### src/rtl/hyper_cfg_regs_pkg.sv
// HyperBus configuration register types.
// Field layout, register offsets and reset values.
package hyper_cfg_regs_pkg;

  typedef struct packed {
    logic [3:0]  t_latency_access;
    logic        en_latency_additional;
    logic [15:0] t_burst_max;
    logic [3:0]  t_read_write_recovery;
    logic [3:0]  t_rx_clk_delay;
    logic [3:0]  t_tx_clk_delay;
    logic [4:0]  address_mask_msb;
    logic        address_space;
    logic        phys_in_use;
    logic        which_phy;
    logic [3:0]  t_csh_cycle;
  } hyper_cfg_t;

  // Word indexes (byte offset >> 2)
  localparam logic [5:0] OffLatAccess  = 6'd0;
  localparam logic [5:0] OffLatAddl    = 6'd1;
  localparam logic [5:0] OffBurstMax   = 6'd2;
  localparam logic [5:0] OffRwRecovery = 6'd3;
  localparam logic [5:0] OffRxDelay    = 6'd4;
  localparam logic [5:0] OffTxDelay    = 6'd5;
  localparam logic [5:0] OffAddrMask   = 6'd6;
  localparam logic [5:0] OffAddrSpace  = 6'd7;
  localparam logic [5:0] OffPhysInUse  = 6'd8;
  localparam logic [5:0] OffWhichPhy   = 6'd9;
  localparam logic [5:0] OffCshCycle   = 6'd10;
  localparam logic [5:0] OffStatus     = 6'd11;

  localparam logic [3:0]  RstLatAccess  = 4'd6;
  localparam logic        RstLatAddl    = 1'b1;
  localparam logic [15:0] RstBurstMax   = 16'd350;
  localparam logic [3:0]  RstRwRecovery = 4'd6;
  localparam logic [3:0]  RstRxDelay    = 4'd8;
  localparam logic [3:0]  RstTxDelay    = 4'd8;
  localparam logic [4:0]  RstAddrMask   = 5'd25;
  localparam logic        RstAddrSpace  = 1'b0;
  localparam logic        RstWhichPhy   = 1'b0;
  localparam logic [3:0]  RstCshCycle   = 4'd1;

  function automatic hyper_cfg_t cfg_reset(
    input int unsigned num_phys
  );
    hyper_cfg_t c;
    c.t_latency_access      = RstLatAccess;
    c.en_latency_additional = RstLatAddl;
    c.t_burst_max           = RstBurstMax;
    c.t_read_write_recovery = RstRwRecovery;
    c.t_rx_clk_delay        = RstRxDelay;
    c.t_tx_clk_delay        = RstTxDelay;
    c.address_mask_msb      = RstAddrMask;
    c.address_space         = RstAddrSpace;
    c.phys_in_use           = (num_phys == 2);
    c.which_phy             = RstWhichPhy;
    c.t_csh_cycle           = RstCshCycle;
    return c;
  endfunction

endpackage

### src/rtl/hyper_cfg_regs.sv
// HyperBus configuration register file.
// Shadow registers applied to cfg_o between PHY transactions.
module hyper_cfg_regs
  import hyper_cfg_regs_pkg::*;
#(
  parameter int unsigned NumPhys = 2,
  parameter int unsigned RegAw   = 8,
  parameter int unsigned RegDw   = 32
) (
  input  logic               clk_i,
  input  logic               rst_ni,
  input  logic               reg_valid_i,
  input  logic               reg_write_i,
  input  logic [RegAw-1:0]   reg_addr_i,
  input  logic [RegDw-1:0]   reg_wdata_i,
  input  logic [RegDw/8-1:0] reg_wstrb_i,
  output logic               reg_ready_o,
  output logic               reg_error_o,
  output logic [RegDw-1:0]   reg_rdata_o,
  input  logic               trans_active_i,
  output hyper_cfg_t         cfg_o,
  output logic               cfg_update_o
);

  localparam logic [1:0] IDLE  = 2'd0;
  localparam logic [1:0] RESP  = 2'd1;
  localparam logic [1:0] STALL = 2'd2;
  localparam int unsigned Nb = RegDw / 8;

  logic [1:0] state;
  logic       pending;
  hyper_cfg_t shadow;

  logic             q_write;
  logic [RegAw-1:0] q_addr;
  logic [RegDw-1:0] q_wdata;
  logic [Nb-1:0]    q_wstrb;

  logic             cur_write;
  logic [RegAw-1:0] cur_addr;
  logic [RegDw-1:0] cur_wdata;
  logic [Nb-1:0]    cur_wstrb;

  logic [5:0]       idx;
  logic             err;
  logic             phy_ign;
  logic             accept;
  logic             stall_req;
  logic             commit;
  logic             wr_en;
  logic             set_pend;
  logic             apply;
  logic [RegDw-1:0] rd_word;
  logic [RegDw-1:0] merged;
  logic             unused_bits;

  // Live request in IDLE, parked request in STALL
  always_comb begin
    cur_write = reg_write_i;
    cur_addr  = reg_addr_i;
    cur_wdata = reg_wdata_i;
    cur_wstrb = reg_wstrb_i;
    if (state == STALL) begin
      cur_write = q_write;
      cur_addr  = q_addr;
      cur_wdata = q_wdata;
      cur_wstrb = q_wstrb;
    end
  end

  assign idx = cur_addr[7:2];

  assign err = (idx > OffStatus)
            || (cur_addr[1:0] != 2'b00)
            || (cur_write && idx == OffStatus);

  // Single-PHY builds keep the PHY selectors at zero
  assign phy_ign = (NumPhys == 1)
                && (idx == OffPhysInUse
                 || idx == OffWhichPhy);

  assign accept    = (state == IDLE) && reg_valid_i;
  assign stall_req = accept && reg_write_i
                  && pending && trans_active_i;
  assign commit    = (accept && !stall_req)
                  || (state == STALL && !pending);
  assign wr_en     = commit && cur_write && !err;
  assign set_pend  = wr_en && !phy_ign;
  assign apply     = pending && !trans_active_i;

  // Read mux, zero-extended fields
  always_comb begin
    rd_word = '0;
    case (idx)
      OffLatAccess:
        rd_word[3:0] = shadow.t_latency_access;
      OffLatAddl:
        rd_word[0] = shadow.en_latency_additional;
      OffBurstMax:
        rd_word[15:0] = shadow.t_burst_max;
      OffRwRecovery:
        rd_word[3:0] = shadow.t_read_write_recovery;
      OffRxDelay:
        rd_word[3:0] = shadow.t_rx_clk_delay;
      OffTxDelay:
        rd_word[3:0] = shadow.t_tx_clk_delay;
      OffAddrMask:
        rd_word[4:0] = shadow.address_mask_msb;
      OffAddrSpace:
        rd_word[0] = shadow.address_space;
      OffPhysInUse:
        rd_word[0] = shadow.phys_in_use;
      OffWhichPhy:
        rd_word[0] = shadow.which_phy;
      OffCshCycle:
        rd_word[3:0] = shadow.t_csh_cycle;
      OffStatus:
        rd_word[1:0] = {trans_active_i, pending};
      default:
        rd_word = '0;
    endcase
  end

  // Byte-lane merge of write data over current value
  always_comb begin
    merged = rd_word;
    for (int i = 0; i < int'(Nb); i++) begin
      if (cur_wstrb[i])
        merged[i*8 +: 8] = cur_wdata[i*8 +: 8];
    end
  end

  assign unused_bits = ^merged[RegDw-1:16];

  // Handshake FSM and parked request
  always_ff @(posedge clk_i or negedge rst_ni) begin
    if (!rst_ni) begin
      state   <= IDLE;
      q_write <= 1'b0;
      q_addr  <= '0;
      q_wdata <= '0;
      q_wstrb <= '0;
    end else begin
      case (state)
        IDLE:
          if (reg_valid_i)
            state <= stall_req ? STALL : RESP;
        RESP:
          state <= IDLE;
        STALL:
          if (!pending)
            state <= RESP;
        default:
          state <= IDLE;
      endcase
      if (accept) begin
        q_write <= reg_write_i;
        q_addr  <= reg_addr_i;
        q_wdata <= reg_wdata_i;
        q_wstrb <= reg_wstrb_i;
      end
    end
  end

  // Registered response, one cycle per commit
  always_ff @(posedge clk_i or negedge rst_ni) begin
    if (!rst_ni) begin
      reg_ready_o <= 1'b0;
      reg_error_o <= 1'b0;
      reg_rdata_o <= '0;
    end else begin
      reg_ready_o <= commit;
      reg_error_o <= commit && err;
      reg_rdata_o <= (commit && !cur_write && !err)
                   ? rd_word : '0;
    end
  end

  // Shadow field updates, truncated to field width
  always_ff @(posedge clk_i or negedge rst_ni) begin
    if (!rst_ni) begin
      shadow <= cfg_reset(NumPhys);
    end else if (set_pend) begin
      case (idx)
        OffLatAccess:
          shadow.t_latency_access <= merged[3:0];
        OffLatAddl:
          shadow.en_latency_additional <= merged[0];
        OffBurstMax:
          shadow.t_burst_max <= merged[15:0];
        OffRwRecovery:
          shadow.t_read_write_recovery <= merged[3:0];
        OffRxDelay:
          shadow.t_rx_clk_delay <= merged[3:0];
        OffTxDelay:
          shadow.t_tx_clk_delay <= merged[3:0];
        OffAddrMask:
          shadow.address_mask_msb <= merged[4:0];
        OffAddrSpace:
          shadow.address_space <= merged[0];
        OffPhysInUse:
          shadow.phys_in_use <= merged[0];
        OffWhichPhy:
          shadow.which_phy <= merged[0];
        OffCshCycle:
          shadow.t_csh_cycle <= merged[3:0];
        default: ;
      endcase
    end
  end

  // Apply shadow when the PHY is idle; a same-cycle
  // write keeps pending so it lands on the next apply
  always_ff @(posedge clk_i or negedge rst_ni) begin
    if (!rst_ni) begin
      pending      <= 1'b0;
      cfg_o        <= cfg_reset(NumPhys);
      cfg_update_o <= 1'b0;
    end else begin
      cfg_update_o <= apply;
      if (apply)
        cfg_o <= shadow;
      if (set_pend)
        pending <= 1'b1;
      else if (apply)
        pending <= 1'b0;
    end
  end

endmodule

### config.mk
export PLATFORM = ihp-sg13g2
export DESIGN_NAME = hyper_cfg_regs
export DESIGN_NICKNAME = d
export VERILOG_FILES = /design/src/rtl/hyper_cfg_regs_pkg.sv /design/src/rtl/hyper_cfg_regs.sv
export SDC_FILE = /design/constraint.sdc
export NUM_CORES = 1
export LEC_CHECK = 0
export ABC_AREA = 1
export BUFFER_PORTS_ARGS = -buffer_cell sg13g2_buf_4
export CAP_MARGIN = 30
export CORE_MARGIN = 25
export CORE_UTILIZATION = 55
export DETAILED_ROUTE_END_ITERATION = 8
export PLACE_DENSITY = 0.81
export SLEW_MARGIN = 0
export SYNTH_ARGS = -nofsm -noshare
export SYNTH_HDL_FRONTEND = slang
export SYNTH_SLANG_ARGS = --single-unit
### constraint.sdc
create_clock -name clk_i -period 1.9 [get_ports clk_i]
set_input_delay 0.38 -clock clk_i [delete_from_list [all_inputs] [get_ports clk_i]]
set_output_delay 0.38 -clock clk_i [all_outputs]
set_load 0.05 [all_outputs]
* Yosys cells after proc, flatten, opt, wreduce, memory -nomap -nowiden *
Index checks and enable logic that the tools add are counted.
W data, S select, Z words.

operators by class
  order comparisons = 1
  reductions and logical operators = 37
  muxes and demuxes = 18
  equality and inequality tests = 14

operators by type and width
  operator              count
  $mux W16              2
  $eq A6 B3 Y1 const B  4
  $eq A6 B4 Y1 const B  4
  $mux W8               3
  $reduce_and A2 Y1     12
  $pmux W2 S7           1
  $logic_and A1 B1 Y1   13
  $eq A6 B2 Y1 const B  2
  $pmux W1 S12          1
  $mux W11              1
  $mux W2               4
  $pmux W1 S8           1
  $eq A6 B1 Y1 const B  1
  $gt A6 B4 Y1 const B  1
  $logic_not A6 Y1      1
  $logic_not A1 Y1      5
  $ne A2 B2 Y1 const B  2
  $pmux W2 S2           1
  $reduce_bool A2 Y1    2
  $logic_or A1 B1 Y1    3
  $mux W1               3
  $eq A2 B2 Y1 const B  1
  $logic_not A2 Y1      1
  $pmux W1 S2           1

storage, ports and cells
  bits of input ports = 49
  flip-flop bits (word level) = 139
  logic and storage cells = 102

* Logic depth before layout (Yosys ltp) *
Gate-level depths: netlist (run 1).

  depth in word-level cells = 11
  gate-level depth with buffers = 16
  depth with buffers taken out = 16

* Least setup slack after synthesis (run 1) *
No wires, ideal clock.

  path kind = input port to flip-flop
  from = in reg_addr_i[3]
  to = reg shadow[20] in the netlist's numbering
  cell stages on the path = 14
  path buffers = 1
  slack = 357 ps
  arrival = 1426 ps
  path through = inv_1 -> nand2_1 -> o21ai_1 -> nor2_2 -> nand2_2 -> nand2_2 -> nand2_2 -> nand3_1 -> nor2_2 -> inv_2 -> buf_8 -> nor2_2 -> nand3_1 -> nand2_1

on the way
  cells in the longest elaborated chain, start to end = 7

ends and longest elaborated chain
  element                                                    line                                                              RTL
  from (decl)                                                hyper_cfg_regs.sv:14                                              input logic [RegAw-1:0] reg_addr_i,
  $mux W8 (*)                                                hyper_cfg_regs.sv:63                                              if (state == STALL) begin
  $gt A6 B4 Y1 or $eq A6 B4 Y1 (tied branches)               hyper_cfg_regs.sv:73, hyper_cfg_regs.sv:75, hyper_cfg_regs.sv:94
  $logic_or A1 B1 Y1 or $logic_and A1 B1 Y1 (tied branches)  hyper_cfg_regs.sv:74, hyper_cfg_regs.sv:75
  $logic_or A1 B1 Y1                                         hyper_cfg_regs.sv:75                                              || (cur_write && idx == OffStatus);
  $logic_not A1 Y1                                           hyper_cfg_regs.sv:87                                              assign wr_en = commit && cur_write && !err;
  $logic_and A1 B1 Y1                                        hyper_cfg_regs.sv:87
  $reduce_and A2 Y1 (no source line)                         n/a
  to (signal assigned)                                       hyper_cfg_regs.sv:182                                             shadow <= cfg_reset(NumPhys);
  to (decl)                                                  hyper_cfg_regs.sv:32                                              hyper_cfg_t shadow;

Mark *: on every way between the ends. The rest lies on a longest branch, timed or not.
A chain may end at the register's enable or synchronous reset.

* Final worst setup path (run 1) *
  from = reg state[1]
  to = reg shadow[13] in the netlist's numbering

on the way
  cells in the longest elaborated chain, start to end = 11

ends and longest elaborated chain
  element                                 line                   RTL
  from (decl)                             hyper_cfg_regs.sv:30   logic [1:0] state;
  from (signal assigned)                  hyper_cfg_regs.sv:147  state <= stall_req ? STALL : RESP;
  $logic_not A2 Y1                        hyper_cfg_regs.sv:82   assign accept = (state == IDLE) && reg_valid_i;
  $logic_and A1 B1 Y1                     hyper_cfg_regs.sv:82
  $logic_and A1 B1 Y1                     hyper_cfg_regs.sv:83   assign stall_req = accept && reg_write_i
  $logic_and A1 B1 Y1 (2 in series)       hyper_cfg_regs.sv:84   && pending && trans_active_i;
  $logic_not A1 Y1                        hyper_cfg_regs.sv:85   assign commit = (accept && !stall_req)
  $logic_and A1 B1 Y1                     hyper_cfg_regs.sv:85
  $logic_or A1 B1 Y1 (*)                  hyper_cfg_regs.sv:86   || (state == STALL && !pending);
  via commit                              hyper_cfg_regs.sv:49   logic commit;
  $logic_and A1 B1 Y1 (*) (2 in series)   hyper_cfg_regs.sv:87
  $reduce_and A2 Y1 (no source line) (*)  n/a

Mark *: on every way through the listed nets, which the timed path passes. The rest lies on a longest branch.

==> key figures, run 1 <==
Timing
  – Fin Setup TNS: 0 ps
  – Ratio of final minimum period to clock period: 0.947
  – Setup repair after global routing missed its margin: yes
  – Max-slew headroom: 0.890
  – Worst Hold Margin: between 150 and 200 ps
  – Clock tree skew after final layout: between 8 and 9 ps
  – Final hold violation count: 0
  – Max-slew violation total from the final report: 0
  – Maximum frequency from static timing analysis: 556 MHz
  – Slew at the pin closest to its max-slew limit: 275 ps
  – Number of max-fanout violations in the final report: 1
  – Total of endpoints with negative setup slack in the final report: 0
  – Crit path time final: 1800 ps

Global route
  – GR Overflow Total: 0
  – Via count of the first global-routing pass: approximately 6000
  – Pin count of the biggest net entering global routing: 17
  – Total routing resource utilization after global routing: 0.0879
  – First-pass GRT wire length: 39700 microns
  – Number of antenna violations at the first check in global routing: 0

Detailed routing
  – Number of vias after detailed routing: 5773
  – Detailed-route vias per instance: between 5 and 6
  – Metal3 wire len: 11700 microns
  – Routed length on Metal2: approximately 13000 microns
  – Starting DRC count in detailed routing: 329
  – DR DRC count: 0
  – DRT Wirelength: 25700 microns
  – Antenna-violating nets left: 0
  – Detailed-route wire length per cell: 26.0 microns
  – Wire length on Metal4: roughly 860 microns
  – First-pass iteration count of the detailed router: 4

Clocking
  – Clock Sinks: 139
  – Number of clock buffers inserted by TritonCTS: 49
  – TritonCTS clock tree: built
  – Root cell of the clock tree: sg13g2_buf_8
  – Number of buffers on the longest clock path: 3
  – Maximum level of the CTS H-tree: 5
  – Clock transition at the registers of the reported paths: about 30 ps
  – Clock insertion delay at the later pin of the skew report: 360 ps

Run
  – Total of max-cap violations: 0

Logic synthesis
  – Post-Syn Instances: 781
  – Synth top area share: 0.569
  – Average cell area after synthesis: roughly 15 sq um
  – Sequential element share of the synthesized area: 0.569
  – Yosys reg bits: 139
  – Commonest cells post-synth: 182 x sg13g2_nand2_1, 139 x sg13g2_dfrbpq_1, 93 x sg13g2_nor2_1
  – Number of unique standard cell types used by synthesis: 25
  – Yosys top cell by area: sg13g2_dfrbpq_1
  – Yosys warning total: 1
  – Most used flip-flop cell after synthesis: sg13g2_dfrbpq_1
  – Cell area after synthesis: roughly 12000 sq um
  – Most numerous cell in the Yosys netlist: sg13g2_nand2_1
  – Dominant cells by area after synthesis: sg13g2_dfrbpq_1 57%, sg13g2_nand2_1 11%, sg13g2_nor2_1 5.6%

Final layout
  – Synthesis-to-finish area growth: 28.3%
  – Net count reported at finish: 1028
  – Antenna Cells: 0
  – Post-route design area: 15300 sq um
  – Fraction of final layout cells sized beyond drive strength 1: 0.197

Setup path
  – Ordered list of cells on the worst path: inv_1, nor2_2, buf_1, nand2_1, a22oi_1, nand3_1, nor2_2, inv_2, nor2_2, inv_1, nand2_1, nand2_1
  – Crit start category: flip-flop
  – Endpoint required time on the critical path: 2130 ps
  – Slack of the worst reg-to-reg path: just over 100 ps
  – Category of the worst setup path capture point: flip-flop
  – Data arrival time at the worst-slack endpoint: 2030 ps
  – Delay of the slowest cell on the worst path: roughly 210 ps
  – Critical-path top delay cell: sg13g2_dfrbpq_1
  – Largest driver fanout on the critical path: 7
  – Crit Path Class: reg2reg

Place
  – Placement-stage cell area: 13600 sq um
  – Port Buf Inserts: 94
  – Placed wire-length estimate: 19500 microns
  – Placer's final routability congestion estimate: 0.547

Run status
  – Violated checks: fanout limit
  – Status: complete, but fails checks

Power and ir drop
  – Leakage dissipation: 0.483 uW
  – P per Cell Area: 560 nW/um^2
  – Worst IR Drop VDD: ~8.4 mV

Floorplan
  – Number of well-tap cells placed: 0
  – Starting Density: 0.567
  – Vertical die dimension: 197 microns
  – Row count: 38
  – Die ar.: roughly 40000 sq um
  – Number of top-level design ports: roughly 130
  – Total core area: 21100 sq um
  – X dimension of the die: a little under 200 microns

Hold path
  – Tightest Hold Check Type: in2reg
==> state kept, by name (all words and copies together) (netlist names), 2 cells and up <==
| register | flops |
|---|---|
| q_wdata | 16 |
| q_wstrb | 2 |
| cfg_o | 45 |
| q_addr | 8 |
| state | 2 |
| reg_rdata_o | 16 |
| shadow | 45 |
==> repair_timing <==
| action | in CTS | in global routing |
|---|---|---|
| hold buffers | 0 | 0 |
| setup buffers | 0 | 9 |
| resized for setup | 0 | 19 |
| setup endpoints to repair | 0 | 51 |
==> worst max-delay path: cells and delay by family, from the launching register on <==
kind | cells | cell delay [ps]
and+or+nand+nor | 7 | 850
AOI/OAI and AO/OA | 1 | 150
DFF | 1 | 210
buffers and inverters | 4 | 470
==> per-layer routing <==
| layer | up-vias | share of wire | track usage |
|---|---|---|---|
| Metal5 | - | 0.00051 | 0 |
| Metal4 | 3 | 0.033 | 0.00238 |
| Metal3 | 165 | 0.46 | 0.142 |
| Metal2 | 2638 | 0.51 | 0.215 |
| Metal1 | 2967 | - | - |
==> cell usage in the layout, fill, tap and decap left out, types with 2 or more instances in the layout <==
cell type	count
sg13g2_nand2b_1	12
sg13g2_tielo	16
sg13g2_nor2_2	10
sg13g2_nand3b_1	2
sg13g2_nor3_1	7
sg13g2_nor2_1	91
sg13g2_o21ai_1	65
sg13g2_nand2_2	16
sg13g2_buf_4	96
sg13g2_mux2_1	13
sg13g2_dfrbpq_1	139
sg13g2_a21oi_1	57
sg13g2_inv_1	90
sg13g2_buf_2	10
sg13g2_nor2b_2	2
sg13g2_a22oi_1	3
sg13g2_nor2b_1	3
sg13g2_nand3_1	46
sg13g2_nand2_1	175
sg13g2_inv_2	7
sg13g2_buf_8	35
sg13g2_nor3_2	2
sg13g2_buf_1	72
sg13g2_buf_16	16
==> final timing paths <==
| check | startpoint | to | depth (start not counted) |
|---|---|---|---|
| max in group asynchronous | rst_ni | shadow[15] | 4 |
| min in group asynchronous | rst_ni | q_wdata[6] | 2 |
| worst min register to register | q_wdata[0] | q_wdata[0] | 2 |
| worst max-delay path | state[1] | shadow[13] | 12 |
| worst min-delay path | reg_write_i | state[0] | 2 |
| worst max register to register | state[1] | shadow[13] | 12 |
==> power by group <==
group / total, uW / switching, uW / internal [uW]
logic: 803 / 528 / 274
registers: 4240 / 62.4 / 4170
clock network: 3560 / 1050 / 2510
total: 8600 / 1640 / 6960
==> cell families after synthesis <==
kind of cell    count (synthesis)  synth area share
buf+inv                       135            0.0740
simple gates                  367             0.240
compound gates                126            0.0963
other cells                     1          0.000607
mux                            13            0.0197
flops                         139             0.569
==> cell type report <==
type	instances	area (sq um)
multi-input combinational	506	4310
clock inverter	11	59.9
tie	16	116
inverter	87	492
sequential	139	6810
timing repair buffer	180	2050
fill	923	5750
clock buffer	49	1500
==> through the flow <==
step	utilization	total power [uW]	instances	setup slack, ps
CTS	0.719	8620	979	4.14
finish	0.727	8600	988	101
global placement	0.645	5040	919	76.2
global route	0.727	8840	988	-18.1
detailed placement	0.645	5060	919	-22.0
floorplan	-	4720	796	357
No activity file was read; power rests on OpenSTA's default activity.
==> run 2: changes to the inputs <==
Settings changed: CORE_UTILIZATION 55 to 35, PLACE_DENSITY 0.81 to not set.
==> run 2 against run 1 <==
  * The run still ends with fanout limit unresolved
  * Core utilization shrank 27 points
  * Cell area fell by 0.26%
  * Setup slack better by 64 ps
  * Critical path depth up 1
  * Maximum frequency increased by 3.7%
  * Combinational power shrank 2%
  * Sequential share of layout area grew 0.12 points
  * Die area up 41%
  * Sequential cell count is the same
  * Routed wire length is 0.13% lower
  * Register-to-register slack better by 60 ps
  * Non-clock buffer count increased by 4
==> key figures, run 2 (synthesized netlist as in run 1, its figures left out) <==
Run status
  – Status: complete, but fails checks
  – Violated checks: fanout limit

Timing
  – Ratio of final minimum period to clock period: 0.913
  – Fin Setup TNS: 0 ps
  – Total of endpoints with negative setup slack in the final report: 0
  – Worst Hold Margin: roughly 200 ps
  – PnR worst setup slack: ~160 ps
  – Setup repair after global routing missed its margin: no
  – Max-slew headroom: 0.884
  – Number of max-fanout violations in the final report: 1
  – Max-slew violation total from the final report: 0
  – Crit path time final: 1740 ps
  – Clock tree skew after final layout: 13.1 ps
  – Maximum frequency from static timing analysis: 576 MHz
  – Slew at the pin closest to its max-slew limit: 290 ps
  – Final hold violation count: 0

Clocking
  – Maximum level of the CTS H-tree: 5
  – Clock insertion delay at the later pin of the skew report: 370 ps
  – Clock Sinks: 139
  – Number of clock buffers inserted by TritonCTS: 49
  – Clock transition at the registers of the reported paths: 30 ps
  – Number of buffers on the longest clock path: 3
  – TritonCTS clock tree: built
  – Root cell of the clock tree: sg13g2_buf_8

Setup path
  – Crit-path leading delay family: simple AND/OR/NAND/NOR gates
  – Endpoint required time on the critical path: 2140 ps
  – Crit Path Class: reg2reg
  – Category of the worst setup path capture point: flip-flop
  – Largest driver fanout on the critical path: 8
  – Ordered list of cells on the worst path: inv_4, nand2_2, o21ai_1, nand2_1, nor2_1, nand2_1, o21ai_1, nor2_1, nand2_1, nand2_1, nand2_2, buf_4, a21oi_1
  – Crit start category: flip-flop
  – Worst setup path start: state[0]
  – Delay of the slowest cell on the worst path: approximately 260 ps
  – Data arrival time at the worst-slack endpoint: 1980 ps
  – Most used cell, CP: sg13g2_nand2_1
  – Number of buffers and inverters on the critical path: 2
  – Critical-path top delay cell: sg13g2_nor2_1
  – Worst flop-to-flop path startpoint: state[0]

Global route
  – Pin count of the biggest net entering global routing: 17
  – Number of antenna violations at the first check in global routing: 0
  – First-pass GRT wire length: 39500 microns
  – GR Overflow Total: 0
  – Via count of the first global-routing pass: 5874
  – Total routing resource utilization after global routing: 0.0630

Final layout
  – Fill count: 1992
  – Fraction of final layout cells sized beyond drive strength 1: 0.179
  – Net count reported at finish: ~1000
  – Post-layout instance count excluding filler cells: 992
  – Commonest non-fill, non-tap cell in the layout: sg13g2_nand2_1
  – Antenna Cells: 0
  – Synthesis-to-finish area growth: 28.0%
  – Post-route design area: 15300 sq um
  – Area used by multi-input combinational logic: 4260 sq um
  – Registers with the highest flip-flop counts: cfg_o x45, shadow x45
  – Total area of sequential cells: 6810 sq um
  – Top library cells by usage in the layout, fill and taps aside: 182 x sg13g2_nand2_1, 139 x sg13g2_dfrbpq_1, 97 x sg13g2_buf_4, 93 x sg13g2_nor2_1, 91 x sg13g2_inv_1

Place
  – Placement-stage cell area: 13700 sq um
  – Placed instance count: 925
  – Worst setup timing slack at the placement stage: 82.7 ps
  – Placer's final routability congestion estimate: slightly above 0.5
  – Placed wire-length estimate: 20000 microns
  – Port Buf Inserts: 94

Floorplan
  – Die ar.: 55200 sq um
  – Vertical die dimension: 235 microns
  – Number of top-level design ports: 129
  – X dimension of the die: 235 microns
  – Starting Density: 0.358
  – Total core area: 33400 sq um
  – Number of well-tap cells placed: 0
  – Row count: 48

Detailed routing
  – Detailed-route vias per instance: between 5 and 6
  – Detailed-route wire length per cell: around 26 microns
  – Number of vias after detailed routing: 5489
  – First-pass iteration count of the detailed router: 4
  – DRT Wirelength: 25700 microns
  – Antenna-violating nets left: 0
  – DR DRC count: 0
  – Starting DRC count in detailed routing: between 200 and 250

Power and ir drop
  – Worst IR Drop VDD: 8.75 mV
  – P per Cell Area: 561 nW/um^2
  – Leakage dissipation: 1.24 uW

Hold path
  – Tightest Hold Check Type: in2reg
  – Min-delay src: reg_wdata_i[11]

Run
  – Total of max-cap violations: 0
==> run 2: changes by cell type in the layout (fill, tap and decap cells not counted), sizes merged <==
cell	change
buf	+4
==> run 2: timing repair <==
item | CTS | global route
hold buffers | 0 | 0
endpoints found under the setup margin | 0 | 18
gates resized for setup | 0 | 0
setup buffers | 0 | 7
endpoints found under the hold margin | 0 | 0
==> run 2: worst reg2reg max path: cells and delay by family, from the launching register on <==
| family | cells | stage delay, ps |
|---|---|---|
| AOI/OAI and AO/OA | 3 | 360 |
| buffers and inverters | 2 | 160 |
| DFF | 1 | 200 |
| and+or+nand+nor | 8 | 910 |
==> run 2: per-stage QoR <==
step	total power (uW)	utilization
2_1_floorplan	4720	-
3_3_place_gp	5050	0.409
3_5_place_dp	5050	0.409
4_1_cts	8640	0.456
5_1_grt	8860	0.458
6_report	8590	0.458
==> run 2: report_power, final <==
group          internal, uW  switching [uW]
Sequential             4170            57.9
Clock                  2510            1060
Combinational           271             514
==> run 2: per-layer routing <==
metal	routed length, microns	global-route usage
Metal2	12500	0.147
Metal5	40	0
Metal3	12200	0.108
Metal4	947	0
==> run 2: cell type report <==
class / count / share of cell area
clock buffer: 49 / 0.0983
clock inverter: 11 / 0.00391
inverter: 87 / 0.0320
multi-input combinational: 506 / 0.278
sequential: 139 / 0.445
tie: 16 / 0.00759
timing repair buffer: 184 / 0.135
==> run 2: path summary, 6_finish.rpt <==
path | end | slack [ps] | cells past startpoint
min | q_wdata[11] | 200 | 3
max in group asynchronous | shadow[29] | 1150 | 3
max reg2reg | shadow[22] | 160 | 13
min reg2reg | q_wdata[4] | 290 | 2
min in group asynchronous | q_wdata[11] | 350 | 2
max | shadow[22] | 160 | 13
==> run 3: changes to the inputs <==
Settings changed: SLEW_MARGIN 0 to not set.
Clock period 1.9 ns to 2.22 ns, I/O delays scaled along.
==> run 3 against run 2 <==
  * The flow still finishes with violations (fanout limit)
  * Largest power group unchanged
  * Setup slack improved by 160 ps
  * Register-to-register slack improved by 160 ps
  * Cell area decreased by 0.77%
  * Clock skew decreased by 3.2 ps
  * Sequential power decreased by 14%
  * Global-route usage decreased by 0.084 points
==> key figures, run 3 (synthesized netlist as in run 1, its figures left out) <==
Hold path
  – Instance count along the most critical hold path: 2
  – Tightest Hold Check Type: in2reg

Power and ir drop
  – Switching share of total power: 0.190
  – Power spent charging and discharging nets: 1390 uW
  – Sequential Power Share: 0.493
  – Cell-internal power: 5950 uW
  – Leakage dissipation: 1.24 uW
  – P per Cell Area: 483 nW/um^2
  – Combinational group share of total power: 0.091
  – Worst IR Drop VDD: about 9.0 mV
  – Relative contribution of the clock network to total power: 0.416

Run status
  – Status: complete, but fails checks
  – Violated checks: fanout limit

Setup path
  – Delay of the slowest cell on the worst path: roughly 260 ps
  – Data arrival time at the worst-slack endpoint: 2140 ps
  – Largest driver fanout on the critical path: 7
  – Number of buffers and inverters on the critical path: 2
  – Category of the worst setup path capture point: flip-flop
  – Most used cell, CP: sg13g2_nand2_1
  – Crit Path Class: reg2reg
  – Number of logic stages on the critical path including buffering: 15
  – Crit start category: flip-flop
  – Count of cells along the worst register-to-register path: 15
  – Endpoint required time on the critical path: 2470 ps
  – Crit-path leading delay family: simple AND/OR/NAND/NOR gates
  – Ordered list of cells on the worst path: inv_1, nor2_2, buf_1, nand2_1, nand2_1, nand3_1, nor2_1, nand2_1, o21ai_1, nor2_1, nand2_1, nand2_1, nand2_2, nand2_1, nand2_1
  – Critical-path top delay cell: sg13g2_nor2_1

Detailed routing
  – Uppermost layer routed: Metal4
  – First-pass iteration count of the detailed router: 4
  – DR DRC count: 0
  – Starting DRC count in detailed routing: 195
  – Routed length on Metal2: 12600 microns
  – Wire length on Metal4: between 600 and 700 microns
  – Number of vias after detailed routing: 5480
  – Metal3 wire len: about 12000 microns
  – Detailed-route wire length per cell: 25.9 microns
  – DRT Wirelength: approximately 25000 microns
  – Detailed-route vias per instance: 5.60
  – Antenna-violating nets left: 0

Global route
  – First-pass GRT wire length: 38600 microns
  – Pin count of the biggest net entering global routing: 17
  – GR Overflow Total: 0
  – Via count of the first global-routing pass: between 5000 and 6000
  – Total routing resource utilization after global routing: 0.0622
  – Number of antenna violations at the first check in global routing: 0

Timing
  – Total of endpoints with negative setup slack in the final report: 0
  – Number of max-fanout violations in the final report: 1
  – Clock tree skew after final layout: a little under 10 ps
  – Crit path time final: 1890 ps
  – Ratio of final minimum period to clock period: 0.853
  – Max-slew violation total from the final report: 0
  – Fin Setup TNS: 0 ps
  – Final hold violation count: 0
  – Setup repair after global routing missed its margin: no
  – Worst Hold Margin: 257 ps
  – Maximum frequency from static timing analysis: between 500 and 600 MHz
  – Max-slew headroom: 0.839
  – Slew at the pin closest to its max-slew limit: ~400 ps

Clocking
  – Root cell of the clock tree: sg13g2_buf_8
  – Clock insertion delay at the later pin of the skew report: 370 ps
  – Hold-fix buffers, CTS: 0
  – Post-cts sizing count: 0
  – Clock transition at the registers of the reported paths: 30 ps
  – TritonCTS clock tree: built
  – Clock Sinks: 139
  – Post-CTS setup buffers: 0
  – Number of buffers on the longest clock path: 3
  – Maximum level of the CTS H-tree: 5
  – Number of clock buffers inserted by TritonCTS: 49

Floorplan
  – Total core area: ~33000 sq um
  – Number of well-tap cells placed: 0
  – Die ar.: 55200 sq um
  – Vertical die dimension: approximately 230 microns
  – Starting Density: 0.358
  – Row count: 48
  – X dimension of the die: around 230 microns
  – Number of top-level design ports: 129

Final layout
  – Fraction of final layout cells sized beyond drive strength 1: 0.178
  – Net count reported at finish: 1019
  – Post-route design area: roughly 15000 sq um
  – Antenna Cells: 0
  – Synthesis-to-finish area growth: 27.0%
  – Post-layout instance count excluding filler cells: ~1000
  – Registers with the highest flip-flop counts: cfg_o x45, shadow x45
  – Commonest non-fill, non-tap cell in the layout: sg13g2_nand2_1
  – Top library cells by usage in the layout, fill and taps aside: 182 x sg13g2_nand2_1, 139 x sg13g2_dfrbpq_1, 94 x sg13g2_buf_4, 93 x sg13g2_nor2_1, 91 x sg13g2_inv_1
  – Fill count: 2001

Place
  – Placer's final routability congestion estimate: 0.519
  – Port Buf Inserts: 94
  – Placed instance count: 919
  – Placement-stage cell area: 13600 sq um
  – Placed wire-length estimate: around 20000 microns

Run
  – Total of max-cap violations: 0
-- run 3: changes by cell type in the layout (fill, tap and decap cells not counted) --
cell,previous run,this run
sg13g2_buf_2,6,5
sg13g2_buf_1,80,71
sg13g2_buf_4,97,94
-- run 3: worst paths after layout --
check                       startpoint  slack (ps)             end
min                        reg_write_i         260        state[0]
min reg2reg                 shadow[11]         290       cfg_o[11]
max reg2reg                   state[1]         330      shadow[18]
min in group asynchronous       rst_ni         300      shadow[43]
max in group asynchronous       rst_ni        1330  reg_rdata_o[5]
max                           state[1]         330      shadow[18]
-- run 3: per-stage QoR --
| stage | util | setup slack, ps | power, uW |
|---|---|---|---|
| after global routing | 0.454 | 134 | 7560 |
| after detailed placement | 0.407 | 170 | 4320 |
| after CTS | 0.454 | 343 | 7390 |
| after floorplan | - | 613 | 4040 |
| after global placement | 0.407 | 211 | 4320 |
| final | 0.454 | 327 | 7340 |
-- run 3: metal layers --
layer / global-route usage / vias up
Metal2: 0.146 / 2453
Metal5: 0 / -
Metal4: 0 / 0
Metal3: 0.107 / 78
Metal1: - / 2949
-- run 3: worst register-to-register path, stage by stage (launching register included) --
cell             delay [ps]
sg13g2_dfrbpq_1         200
sg13g2_inv_1             60
sg13g2_nor2_2           140
sg13g2_buf_1            180
sg13g2_nand2_1           70
sg13g2_nand2_1           90
sg13g2_nand3_1          140
sg13g2_nor2_1           260
sg13g2_nand2_1          150
sg13g2_o21ai_1           70
sg13g2_nor2_1            70
sg13g2_nand2_1           50
sg13g2_nand2_1           60
sg13g2_nand2_2          100
sg13g2_nand2_1           90
sg13g2_nand2_1           40
-- run 3: power by group through the flow --
stage          sequential (uW)  clock (uW)  combinational (uW)
2_1_floorplan             3750           0                 292
3_3_place_gp              3650           0                 670
3_5_place_dp              3650           0                 674
4_1_cts                   3620        3080                 679
5_1_grt                   3640        3200                 726
6_report                  3620        3050                 668
-- run 3: layout make-up --
| cell class | instances | area [sq um] | area share |
|---|---|---|---|
| inverters | 87 | 490 | 0.0323 |
| flip-flops and latches | 139 | 6810 | 0.448 |
| multi-input cells | 506 | 4260 | 0.280 |
| clock buffers | 49 | 1500 | 0.0990 |
| tie cells | 16 | 116 | 0.00765 |
| repair buffers | 171 | 1950 | 0.128 |
| clock inverters | 11 | 59.9 | 0.00394 |
